[config.mk]
export PLATFORM = ihp-sg13g2
export DESIGN_NAME = timer_peripheral
export DESIGN_NICKNAME = d
export VERILOG_FILES = /design/src/rtl/timer_peripheral.sv
export SDC_FILE = /design/constraint.sdc
export NUM_CORES = 1
export LEC_CHECK = 0
export BUFFER_PORTS_ARGS = -buffer_cell sg13g2_buf_2
export CAP_MARGIN = 20
export CORE_MARGIN = 25
export CORE_UTILIZATION = 60
export CTS_BUF_LIST = sg13g2_buf_4 sg13g2_buf_8
export CTS_CLUSTER_DIAMETER = 30
export CTS_CLUSTER_SIZE = 6
export DETAILED_ROUTE_END_ITERATION = 10
export PLACE_DENSITY = 0.95
export SETUP_SLACK_MARGIN = 0.05
export SLEW_MARGIN = 20
export SYNTH_ARGS = -nofsm -noshare
export SYNTH_HDL_FRONTEND = slang
export SYNTH_SLANG_ARGS = --single-unit
[constraint.sdc]
create_clock -name clk -period 3.1 [get_ports clk]
set_clock_uncertainty 0.2 [all_clocks]
set_input_delay 0.465 -clock clk [delete_from_list [all_inputs] [get_ports clk]]
set_output_delay 0.465 -clock clk [all_outputs]
set_load 0.02 [all_outputs]
[src/rtl/timer_peripheral.sv]
// Reloading 32-bit timer with IRQ, LED, switch,
// 7-segment and system-tick registers on the data bus.
module timer_peripheral (
  input  logic        clk,
  input  logic        reset,
  input  logic [31:0] addr,
  input  logic [31:0] wdata,
  input  logic        MemRd,
  input  logic        MemWr,
  input  logic [7:0]  switch,
  output logic [31:0] rdata,
  output logic [7:0]  led,
  output logic [11:0] digi,
  output logic        irqout
);

  localparam logic [29:0] A_TH   = 30'h1000_0000;
  localparam logic [29:0] A_TL   = 30'h1000_0001;
  localparam logic [29:0] A_TCON = 30'h1000_0002;
  localparam logic [29:0] A_LED  = 30'h1000_0003;
  localparam logic [29:0] A_SW   = 30'h1000_0004;
  localparam logic [29:0] A_DIGI = 30'h1000_0005;
  localparam logic [29:0] A_TICK = 30'h1000_0006;

  logic [31:0] th_q, th_d;
  logic [31:0] tl_q, tl_d;
  logic [2:0]  tcon_q, tcon_d;
  logic [7:0]  led_q, led_d;
  logic [11:0] digi_q, digi_d;
  logic [31:0] tick_q, tick_d;

  logic [29:0] wa;
  logic        sel_th, sel_tl, sel_tcon;
  logic        sel_led, sel_sw, sel_digi;
  logic        sel_tick;
  logic        wr_tl, ovf;
  logic        unused_addr_bits;

  assign wa       = addr[31:2];
  assign unused_addr_bits = ^addr[1:0];
  assign sel_th   = (wa == A_TH);
  assign sel_tl   = (wa == A_TL);
  assign sel_tcon = (wa == A_TCON);
  assign sel_led  = (wa == A_LED);
  assign sel_sw   = (wa == A_SW);
  assign sel_digi = (wa == A_DIGI);
  assign sel_tick = (wa == A_TICK);

  // A TL store pre-empts both counting and overflow.
  assign wr_tl = MemWr & sel_tl;
  assign ovf   = tcon_q[0] & ~wr_tl & (&tl_q);

  assign led    = led_q;
  assign digi   = digi_q;
  assign irqout = tcon_q[2] & tcon_q[1];

  // Combinational read mux; zero when idle or unmapped.
  always_comb begin
    rdata = '0;
    if (MemRd) begin
      unique case (1'b1)
        sel_th:   rdata = th_q;
        sel_tl:   rdata = tl_q;
        sel_tcon: rdata = {29'd0, tcon_q};
        sel_led:  rdata = {24'd0, led_q};
        sel_sw:   rdata = {24'd0, switch};
        sel_digi: rdata = {20'd0, digi_q};
        sel_tick: rdata = tick_q;
        default:  rdata = '0;
      endcase
    end
  end

  // Next-state for bus writes, timer and systick.
  always_comb begin
    th_d   = th_q;
    tl_d   = tl_q;
    tcon_d = tcon_q;
    led_d  = led_q;
    digi_d = digi_q;
    tick_d = tick_q + 32'd1;

    if (wr_tl) begin
      tl_d = wdata;
    end else if (tcon_q[0]) begin
      tl_d = ovf ? th_q : tl_q + 32'd1;
    end

    if (MemWr & sel_tcon) begin
      tcon_d[1:0] = wdata[1:0];
      tcon_d[2]   = wdata[2] | (ovf & wdata[1]);
    end else if (ovf & tcon_q[1]) begin
      tcon_d[2] = 1'b1;
    end

    if (MemWr & sel_th)   th_d   = wdata;
    if (MemWr & sel_led)  led_d  = wdata[7:0];
    if (MemWr & sel_digi) digi_d = wdata[11:0];
  end

  // State registers, cleared asynchronously.
  always_ff @(posedge clk or negedge reset) begin
    if (!reset) begin
      th_q   <= '0;
      tl_q   <= '0;
      tcon_q <= '0;
      led_q  <= '0;
      digi_q <= '0;
      tick_q <= '0;
    end else begin
      th_q   <= th_d;
      tl_q   <= tl_d;
      tcon_q <= tcon_d;
      led_q  <= led_d;
      digi_q <= digi_d;
      tick_q <= tick_d;
    end
  end

endmodule

======== Word level (Yosys, flattened, before mapping) ========
Index checks and enable logic that the tools add are counted.
operators by class
  reductions and logical operators ........ 3
  multiplexer cells ....................... 7
  $add $sub $neg .......................... 2
  equality and inequality tests ........... 7
  bitwise gates (word level) .............. 12
operators with widths
  operator                                               count
  case mux 32 bit (7 select lines)                       1
  equality test 30 x 29 -> 1 bit, second input constant  7
  two-way mux 32 bit                                     4
  adder 32 x 1 -> 32 bit, second input constant          2
  AND reduction 32 bit                                   1
  AND 1 bit                                              10
  nonzero test 2 bit                                     2
  two-way mux 1 bit                                      2
  NOT 1 bit                                              1
  bitwise OR 1 bit                                       1
word-level totals
  bits of input ports ..................... 76
  word-level logic and storage cells ...... 38
  output and inout port bits .............. 53
  register bits after elaboration ......... 119

======== Logic depth before layout (Yosys ltp) ========
Gate-level depths: netlist of run 1.
  depth after elaboration ................. 8
  gate-level depth with buffers ........... 11
  gate-level depth less buffers ........... 6

======== Least setup slack after synthesis of run 1 ========
Ideal clock, no wire load.
  path kind ............................... input to output
  start ................................... input addr[9]
  end ..................................... output rdata[13]
  setup slack ............................. 0.673 ns
  required time ........................... 2.435 ns
  stages .................................. 10
  data arrival time ....................... 1.762 ns
  path buffers ............................ 4
  cell sequence ........................... nor4_1 -> and4_1 -> buf_2 -> and3_1 -> buf_2 -> and3_1 -> buf_1 -> buf_1 -> a22oi_1 -> a21oi_1
on the way
  longest elaborated chain between the ends .. 3
  elaborated cells on any way between the ends .. 9
  classes of those cells .................. 7 x eq/ne; 2 x mux
ends and longest elaborated chain
  what                                                    RTL line  text
  start, declared                                         6         input logic [31:0] addr,
  equality test 30 x 29 -> 1 bit (tied with other cells)  47        assign sel_tick = (wa == A_TICK);
  case mux 32 bit (7 select lines) *                      61        unique case (1'b1)
  two-way mux 32 bit *                                    60        if (MemRd) begin
  end, declared                                           11        output logic [31:0] rdata,
Mark *: on every way between the ends. The rest lies on a longest branch, timed or not.

======== Worst setup path after layout of run 1 ========
  start ................................... input addr[9]
  end ..................................... output rdata[18]
The elaborated chain is that of the path after synthesis.

==> results.txt, run 1 <==
worst hold path class: register to register
DR iter-0 viols: 654
Routed Antenna Nets: 0
Worst Path Required: 2.43 ns
Post-Syn Nets: 785
antenna cells: 0
Leakage: 0.448 uW
Yosys reg bits: 119
fraction of the yosys area taken by sequential cells: 47.5%
share of Yosys cell area claimed by the top area cell type: 47.5%
maximum clock frequency: 356 MHz
Die Wd: 193 um
leading cell type in the layout, fill and taps excluded: buf_2
Root Buffer Master: buf_8
CP startpoint kind: input pin
Max Slew Vio Count: 0
final critical-path share of the clock period: 90.6%
H-tree depth: 5
CTS buffer count: 49
Port Buffer Count: 126
initial antenna violation count: 0
post-cts sizing count: 0
Synth-to-Final Area Change: 19.0%
Worst-Margin Slew: 0.667 ns
crit-path max FO: 8
Avg Inst Size Synth: 17.3 um^2
Die Span Y: 193 um
Metal4 WL post-DR: 2400 um
Initial Utilization: 61.7%
final wirelength: 30,200 um
run status: finished, violations left
CP arrival: 2.14 ns
Metal3 WL: 12,600 um
TritonCTS Sinks: 119
WL Metal2: 15,100 um
Final setup viols: 0
cts hold-fix bufs: 0
wire per inst: 33.3 um
tap cells: 0
drt drc: 0
RSZ-0062 raised after global routing: no
cell count after synthesis: 709
largest net degree at the start of global routing: 17
Worst VDD drop: 3.72 mV
Pwr Total: 3850 uW
clock transition at the registers of the reported paths: 0.02 ns
Max Cap Viol: 0
cell taking the most area after synthesis: dfrbpq_1
core area: 19,900 um^2
Fin. Hold Viols: 0
Slew HR: 73.4%
drt pass-1 iters: 5
global route overflow: 0
vias in the first global route: 6,304
die area: 37,200 um^2
worst skew pair latency: 0.30 ns
GRT Overall Usage: 10.9%
most frequent cells in the layout: buf_2, dfrbpq_1, buf_1, mux2_1, a21oi_1
RePlAce Congestion: 0.588
Final min period: 2.81 ns
CP Capture Type: output port
Fin Setup TNS: 0 ns
routed vias/inst: 7.06
first-pass GRT wire length: 45,800 um
Cell Area, Synth: 12,300 um^2
nets: 975
CTS Buffer Depth: 3
number of core rows: 37
Netlist cell types: 32
Synth area leaders: dfrbpq_1, mux2_1, a21oi_1, a22oi_1, nand2_1
HPWL after DPL: 22,800 um
pwr/cell area: 264 nW/um^2
share of cells above drive strength 1: 20.9%
I/O pin total: 129
critical path class: input pin to output port
detailed-route via count: 6,400
Synth warnings: 1
failing checks: fanout limit
max-fanout violation count: 1
CTS tree: built
post-CTS setup repair buffer count: 0
where the power goes:
part,switching (uW),internal [uW],total [uW]
clock,548,1160,1710
sequential,0.0227,2040,2040
combinational,58.3,35.3,93.8
total,607,3240,3850
final timing paths:
check | from | endpoint | slack (ns) | depth (start not counted)
max | addr[9] | rdata[18] | 0.29 | 10
min in group asynchronous | reset | tick_q[25] | 0.22 | 1
max reg2reg | tl_q[0] | tl_q[5] | 0.77 | 8
min | tick_q[31] | tick_q[31] | 0.09 | 1
min reg2reg | tick_q[31] | tick_q[31] | 0.09 | 1
max in group asynchronous | reset | tick_q[6] | 1.78 | 4
cell families after synthesis:
logic type	after synthesis	share of synthesized area, %
mux	68	10.1
buf+inv	87	5.99
xor+xnor	35	4.14
flops	119	47.5
compound gates	155	13.1
simple gates	245	19.2
layer usage:
layer	GRT usage [%]	vias to the layer above	share of wire, %
Metal5	0	-	0.030
Metal4	0.582	2	8.0
Metal3	15.8	410	42
Metal2	28.7	2931	50
Metal1	-	3057	-
flip-flops by register name, indices dropped and copies added, names as in the netlist:
name,cells
th_q,32
digi,12
tick_q,32
tcon_q,3
led,8
tl_q,32
critical path, cell delays in order:
cell	delay [ns]
buf_2	0.06
nor4_1	0.16
and4_1	0.26
nand3_1	0.22
nor4_2	0.30
buf_2	0.20
buf_2	0.15
a22oi_1	0.11
a21oi_1	0.09
buf_2	0.12
Yosys cell counts:
cell type,instances
nor3_2,2
a21oi_1,66
xnor2_1,25
nand2b_1,1
or3_1,1
or2_1,3
buf_2,15
and4_1,18
nand2_2,1
a22oi_1,40
dfrbpq_1,119
mux2_1,68
nand2_1,57
or4_1,1
a221oi_1,12
nor2_2,1
and3_1,15
o21ai_1,21
a21o_1,16
nor3_1,27
nor2b_1,4
inv_1,24
buf_4,3
buf_1,39
nor4_2,4
nand4_1,21
nor2_1,31
and2_1,14
xor2_1,10
nor4_1,13
buf_8,6
nand3_1,31
layout make-up:
type                    instances  area (um^2)
repair buffers                202         1730
clock inverters                 9         49.0
flip-flops and latches        119         5830
multi-input cells             503         5700
clock buffers                  49         1160
fillers                       791         5280
inverters                      24          131
metrics by stage:
| step | setup WS [ns] | hold WS (ns) | instance area (um^2) | cells | util [%] |
|---|---|---|---|---|---|
| 2_1_floorplan | 0.673 | 0.0611 | 12300 | 709 | - |
| 3_3_place_gp | 0.422 | 0.0715 | 13400 | 848 | 67.4 |
| 3_5_place_dp | 0.338 | 0.0739 | 13400 | 848 | 67.4 |
| 4_1_cts | 0.325 | 0.0804 | 14600 | 906 | 73.4 |
| 5_1_grt | 0.158 | 0.0889 | 14600 | 906 | 73.4 |
| 6_report | 0.292 | 0.0877 | 14600 | 906 | 73.4 |
Power figures use the tool's default switching activity.
==> run 2: changes to the inputs <==
- CORE_MARGIN: 25 -> 22
==> results.txt, run 2 (synthesis gave the netlist of run 1 again) <==
run status: finished, violations left (unchanged)
failing checks: fanout limit (unchanged)
r2r worst-path depth: 7 (was 8)
share of cells above drive strength 1: 21.1% (was 20.9%)
Routed Antenna Nets: 0 (unchanged)
RePlAce Congestion: 0.559 (was 0.588)
tap cells: 0 (unchanged)
first-pass GRT wire length: 46,000 um (was 45,800 um)
Fin Setup TNS: 0 ns (unchanged)
Root Buffer Master: buf_8 (unchanged)
final critical-path share of the clock period: 92.0% (was 90.6%)
cts hold-fix bufs: 0 (unchanged)
RR Endpoint: tl_q[10] (was tl_q[5])
TritonCTS Sinks: 119 (unchanged)
Cell Area, Placed: 13,300 um^2 (was 13,400 um^2)
CTS buffer count: 49 (unchanged)
antenna cells: 0 (unchanged)
Initial Utilization: 61.5% (was 61.7%)
Port Buffer Count: 126 (unchanged)
die area: 35,000 um^2 (was 37,200 um^2)
detailed-route via count: 6,528 (was 6,400)
RSZ-0062 raised after global routing: no (unchanged)
largest net degree at the start of global routing: 17 (unchanged)
Final setup viols: 0 (unchanged)
initial antenna violation count: 0 (unchanged)
global route overflow: 0 (unchanged)
CP Capture Type: output port (unchanged)
DR iter-0 viols: 600 (was 654)
CTS Buffer Depth: 3 (unchanged)
CP startpoint kind: input pin (unchanged)
number of core rows: 37 (unchanged)
core area: 19,900 um^2 (about the same)
Metal4 WL post-DR: 2820 um (was 2400 um)
post-CTS setup repair buffer count: 0 (unchanged)
routed vias/inst: 7.25 (was 7.06)
post-route cell area: 14,500 um^2 (was 14,600 um^2)
GRT Overall Usage: 11.7% (was 10.9%)
worst skew pair latency: 0.31 ns (was 0.30 ns)
final wirelength: 30,400 um (was 30,200 um)
Reg2Reg Setup Slack: 0.70 ns (was 0.77 ns)
pwr/cell area: 265 nW/um^2 (was 264 nW/um^2)
Worst Path Required: 2.43 ns (about the same)
vias in the first global route: 6,470 (was 6,304)
Slew HR: 74.4% (was 73.4%)
Synth-to-Final Area Change: 18.5% (was 19.0%)
Final min period: 2.85 ns (was 2.81 ns)
nets: 969 (was 975)
crit path to: rdata[9] (was rdata[18])
Metal3 WL: 12,700 um (was 12,600 um)
crit-path max FO: 8 (unchanged)
DR top layer: Metal5 (unchanged)
max-fanout violation count: 1 (unchanged)
Fin. Hold Viols: 0 (unchanged)
Max Slew Vio Count: 0 (unchanged)
Worst VDD drop: 2.84 mV (was 3.72 mV)
Min Hold Slack: 0.0966 ns (was 0.0877 ns)
Leakage: 0.451 uW (was 0.448 uW)
Largest regs: th_q x32, tick_q x32, tl_q x32 (unchanged)
CP arrival: 2.19 ns (was 2.14 ns)
I/O pin total: 129 (unchanged)
r2r startpoint: tl_q[9] (was tl_q[0])
Die Wd: 187 um (was 193 um)
CTS tree: built (unchanged)
H-tree depth: 5 (unchanged)
HPWL after DPL: 22,300 um (was 22,800 um)
Worst-Margin Slew: 0.641 ns (was 0.667 ns)
wire per inst: 33.7 um (was 33.3 um)
drt drc: 0 (unchanged)
post-cts sizing count: 0 (unchanged)
drt pass-1 iters: 5 (unchanged)
Die Span Y: 187 um (was 193 um)
crit path launch: addr[14] (was addr[9])
most frequent cells in the layout: buf_2, dfrbpq_1, mux2_1, a21oi_1, buf_1 (was buf_2, dfrbpq_1, buf_1, mux2_1, a21oi_1)
WL Metal2: 14,700 um (was 15,100 um)
hold depth: 1 (unchanged)
critical path class: input pin to output port (unchanged)
Max Cap Viol: 0 (unchanged)
maximum clock frequency: 351 MHz (was 356 MHz)
worst hold path class: register to register (unchanged)
clock transition at the registers of the reported paths: 0.02 ns (about the same)
leading cell type in the layout, fill and taps excluded: buf_2 (unchanged)
## run 2: cell count changes in the layout (fill, tap and decap cells not counted), sizes merged
cell and change:
buf -6
## run 2: per-layer routing
metal	up-vias	GRT usage [%]
Metal5	-	0
Metal4	12	0.642
Metal3	452	17.6
Metal2	3020	30.0
Metal1	3044	-
## run 2: power by group
| group | switching [uW] | internal, uW |
|---|---|---|
| Clock | 547 | 1160 |
| Sequential | 0.0236 | 2040 |
| Combinational | 59.8 | 35.5 |
## run 2: layout make-up
| type | count | area (um^2) |
|---|---|---|
| clock buffers | 49 | 1160 |
| clock inverters | 9 | 49.0 |
| fillers | 813 | 5410 |
| inverters | 24 | 131 |
| multi-input cells | 503 | 5700 |
| flip-flops and latches | 119 | 5830 |
| repair buffers | 196 | 1660 |
## run 2: metrics by stage
stage,total power [uW],setup slack (ns),cells,utilization [%]
finish,3850,0.249,900,72.9
global route,3930,0.162,900,72.9
CTS,3840,0.278,900,72.9
detailed placement,2150,0.301,842,66.8
global placement,2150,0.345,842,66.8
floorplan,2080,0.673,709,-
## run 2: how the worst min path moves through the flow
stage	from	to	slack (ns)
6_report	tick_q[31]	tick_q[31]	0.1
5_1_grt	tick_q[9]	tick_q[9]	0.10
4_1_cts	tick_q[31]	tick_q[31]	0.1
3_5_place_dp	tick_q[31]	tick_q[31]	0.09
3_3_place_gp	tick_q[31]	tick_q[31]	0.07
2_1_floorplan	tick_q[31]	tick_q[31]	0.06
## run 2: worst max-delay path, stage by stage
cell     delay (ns)
buf_2          0.06
nor4_1         0.19
and4_1         0.25
nand3_1        0.21
nor4_2         0.39
buf_2          0.25
a22oi_1        0.11
a21oi_1        0.13
buf_2          0.13
==> run 3: changes to the inputs <==
- CORE_UTILIZATION: 60 -> 55
- PLACE_DENSITY: 0.95 -> 0.91
==> results.txt, run 3 (synthesis gave the netlist of run 1 again) <==
Synth-to-Final Area Change: 18.8% (was 18.5%)
Worst Path Required: 2.43 ns (about the same)
area of the multi-input gates: 5700 um^2 (unchanged)
max-fanout violation count: 1 (unchanged)
vias in the first global route: 6,297 (was 6,470)
cts hold-fix bufs: 0 (unchanged)
clock transition at the registers of the reported paths: 0.02 ns (about the same)
Final setup viols: 0 (unchanged)
wire per inst: 32.7 um (was 33.7 um)
Die Span Y: 193 um (was 187 um)
Largest regs: th_q x32, tick_q x32, tl_q x32 (unchanged)
HPWL after DPL: 22,200 um (was 22,300 um)
Slew HR: 80.6% (was 74.4%)
drt drc: 0 (unchanged)
nets: 973 (was 969)
Port Buffer Count: 126 (unchanged)
Fin. Hold Viols: 0 (unchanged)
Root Buffer Master: buf_8 (unchanged)
Reg2Reg Setup Slack: 0.73 ns (was 0.70 ns)
register area: 5830 um^2 (unchanged)
initial antenna violation count: 0 (unchanged)
CTS tree: built (unchanged)
detailed-route via count: 6,344 (was 6,528)
H-tree depth: 5 (unchanged)
CP arrival: 2.18 ns (was 2.19 ns)
number of core rows: 39 (was 37)
antenna cells: 0 (unchanged)
final wirelength: 29,500 um (was 30,400 um)
Worst VDD drop: 6.11 mV (was 2.84 mV)
Routed Antenna Nets: 0 (unchanged)
I/O pin total: 129 (unchanged)
DR iter-0 viols: 499 (was 600)
run status: finished, violations left (unchanged)
switching power: 605 uW (was 607 uW)
Internal Power: 3240 uW (about the same)
RSZ-0062 raised after global routing: no (unchanged)
WHS Endpoint: tick_q[10] (was tick_q[31])
slowest stage delay, CP: 0.36 ns (was 0.39 ns)
Leakage: 0.566 uW (was 0.451 uW)
final critical-path share of the clock period: 91.7% (was 92.0%)
critical path class: input pin to output port (unchanged)
hold_sp: tick_q[10] (was tick_q[31])
CP cell instances: buf_2, nor4_1, and4_1, nand3_1, nor4_2, buf_2, nand2_1, a21oi_1, buf_2 (was buf_2, nor4_1, and4_1, nand3_1, nor4_2, buf_2, a22oi_1, a21oi_1, buf_2)
Pwr Total: 3840 uW (was 3850 uW)
CTS Buffer Depth: 3 (unchanged)
leading cell type in the layout, fill and taps excluded: buf_2 (unchanged)
Max Slew Vio Count: 0 (unchanged)
worst hold path class: register to register (unchanged)
Sw Ratio: 15.7% (was 15.8%)
core area: 21,900 um^2 (was 19,900 um^2)
Critical-path top delay cell: nor4_2 (unchanged)
CTS buffer count: 49 (unchanged)
most frequent cells in the layout: buf_2, dfrbpq_1, buf_1, mux2_1, a21oi_1 (was buf_2, dfrbpq_1, mux2_1, a21oi_1, buf_1)
final core utilization: 66.4% (was 72.9%)
Fin Setup TNS: 0 ns (unchanged)
GRT Overall Usage: 10.7% (was 11.7%)
fill count: 1,013 (was 813)
Final min period: 2.84 ns (was 2.85 ns)
largest net degree at the start of global routing: 17 (unchanged)
Max Cap Viol: 0 (unchanged)
die area: 37,400 um^2 (was 35,000 um^2)
tap cells: 0 (unchanged)
CP Capture Type: output port (unchanged)
kind of cell adding the most delay to the critical path: simple AND/OR/NAND/NOR gates (unchanged)
hold depth: 1 (unchanged)
global route overflow: 0 (unchanged)
Worst-Margin Slew: 0.486 ns (was 0.641 ns)
clock power share: 44.5% (was 44.4%)
Initial Utilization: 55.9% (was 61.5%)
maximum clock frequency: 352 MHz (was 351 MHz)
RR Endpoint: tl_q[11] (was tl_q[10])
post-route cell area: 14,600 um^2 (was 14,500 um^2)
drt pass-1 iters: 4 (was 5)
sequential cell fraction of total power: 53.1% (about the same)
cell mode on critical path: buf_2 (unchanged)
combinational share of power: 2.4% (was 2.5%)
buffer and inverter count on the worst path: 3 (unchanged)
r2r worst-path depth: 8 (was 7)
Min Hold Slack: 0.0962 ns (was 0.0966 ns)
failing checks: fanout limit (unchanged)
Die Wd: 193 um (was 187 um)
post-cts sizing count: 0 (unchanged)
Cell Area, Placed: 13,400 um^2 (was 13,300 um^2)
pwr/cell area: 264 nW/um^2 (was 265 nW/um^2)
share of cells above drive strength 1: 20.8% (was 21.1%)
RePlAce Congestion: 0.572 (was 0.559)
post-CTS setup repair buffer count: 0 (unchanged)
worst skew pair latency: 0.30 ns (was 0.31 ns)
first-pass GRT wire length: 44,900 um (was 46,000 um)
TritonCTS Sinks: 119 (unchanged)
crit-path max FO: 8 (unchanged)
CP startpoint kind: input pin (unchanged)
r2r startpoint: tl_q[9] (unchanged)
routed vias/inst: 7.02 (was 7.25)
-- run 3: cell count changes in the layout (fill, tap and decap cells not counted) --
cell | previous run | this run
buf_1 | 63 | 69
buf_2 | 133 | 129
buf_4 | 0 | 2
-- run 3: worst max path at each step --
stage             from   endpoint  slack, ns  depth (start not counted)
4_1_cts        addr[6]   rdata[0]       0.31                          9
2_1_floorplan  addr[9]  rdata[13]       0.67                         10
3_5_place_dp   addr[6]   rdata[0]       0.31                          9
6_report       addr[6]   rdata[0]       0.26                          9
5_1_grt        addr[6]  rdata[19]       0.12                         10
3_3_place_gp   addr[9]   rdata[0]       0.35                          9
-- run 3: worst register-to-register path: stages, from the launching register on --
cell	delay [ns]
dfrbpq_1	0.23
and4_1	0.27
nand4_1	0.42
nor4_2	0.42
buf_1	0.28
buf_1	0.15
nand3_1	0.09
a21oi_1	0.08
mux2_1	0.10
-- run 3: power groups by stage --
stage	logic (uW)	registers (uW)	clock network, uW
floorplan	21.1	2060	0
global placement	89.3	2060	0
detailed placement	91.3	2060	0
CTS	92.3	2040	1710
global route	101	2040	1780
finish	93.3	2040	1710
-- run 3: stage by stage --
| stage | instances | setup slack [ns] |
|---|---|---|
| after floorplan | 709 | 0.673 |
| after global placement | 846 | 0.351 |
| after detailed placement | 846 | 0.309 |
| after CTS | 904 | 0.309 |
| after global routing | 904 | 0.117 |
| final | 904 | 0.257 |
-- run 3: layout make-up --
type | count | area share, %
Clock buffer | 49 | 7.94
Clock inverter | 9 | 0.336
Inverter | 24 | 0.897
Multi-Input combinational cell | 503 | 39.1
Sequential cell | 119 | 40.0
Timing Repair Buffer | 200 | 11.7
-- run 3: routing by layer --
metal	up-vias	GRT usage (%)	wire length, um
Metal5	-	0.0569	62
Metal4	10	0.671	2140
Metal3	387	16.4	13000
Metal2	2899	26.9	14300
Metal1	3048	-	-
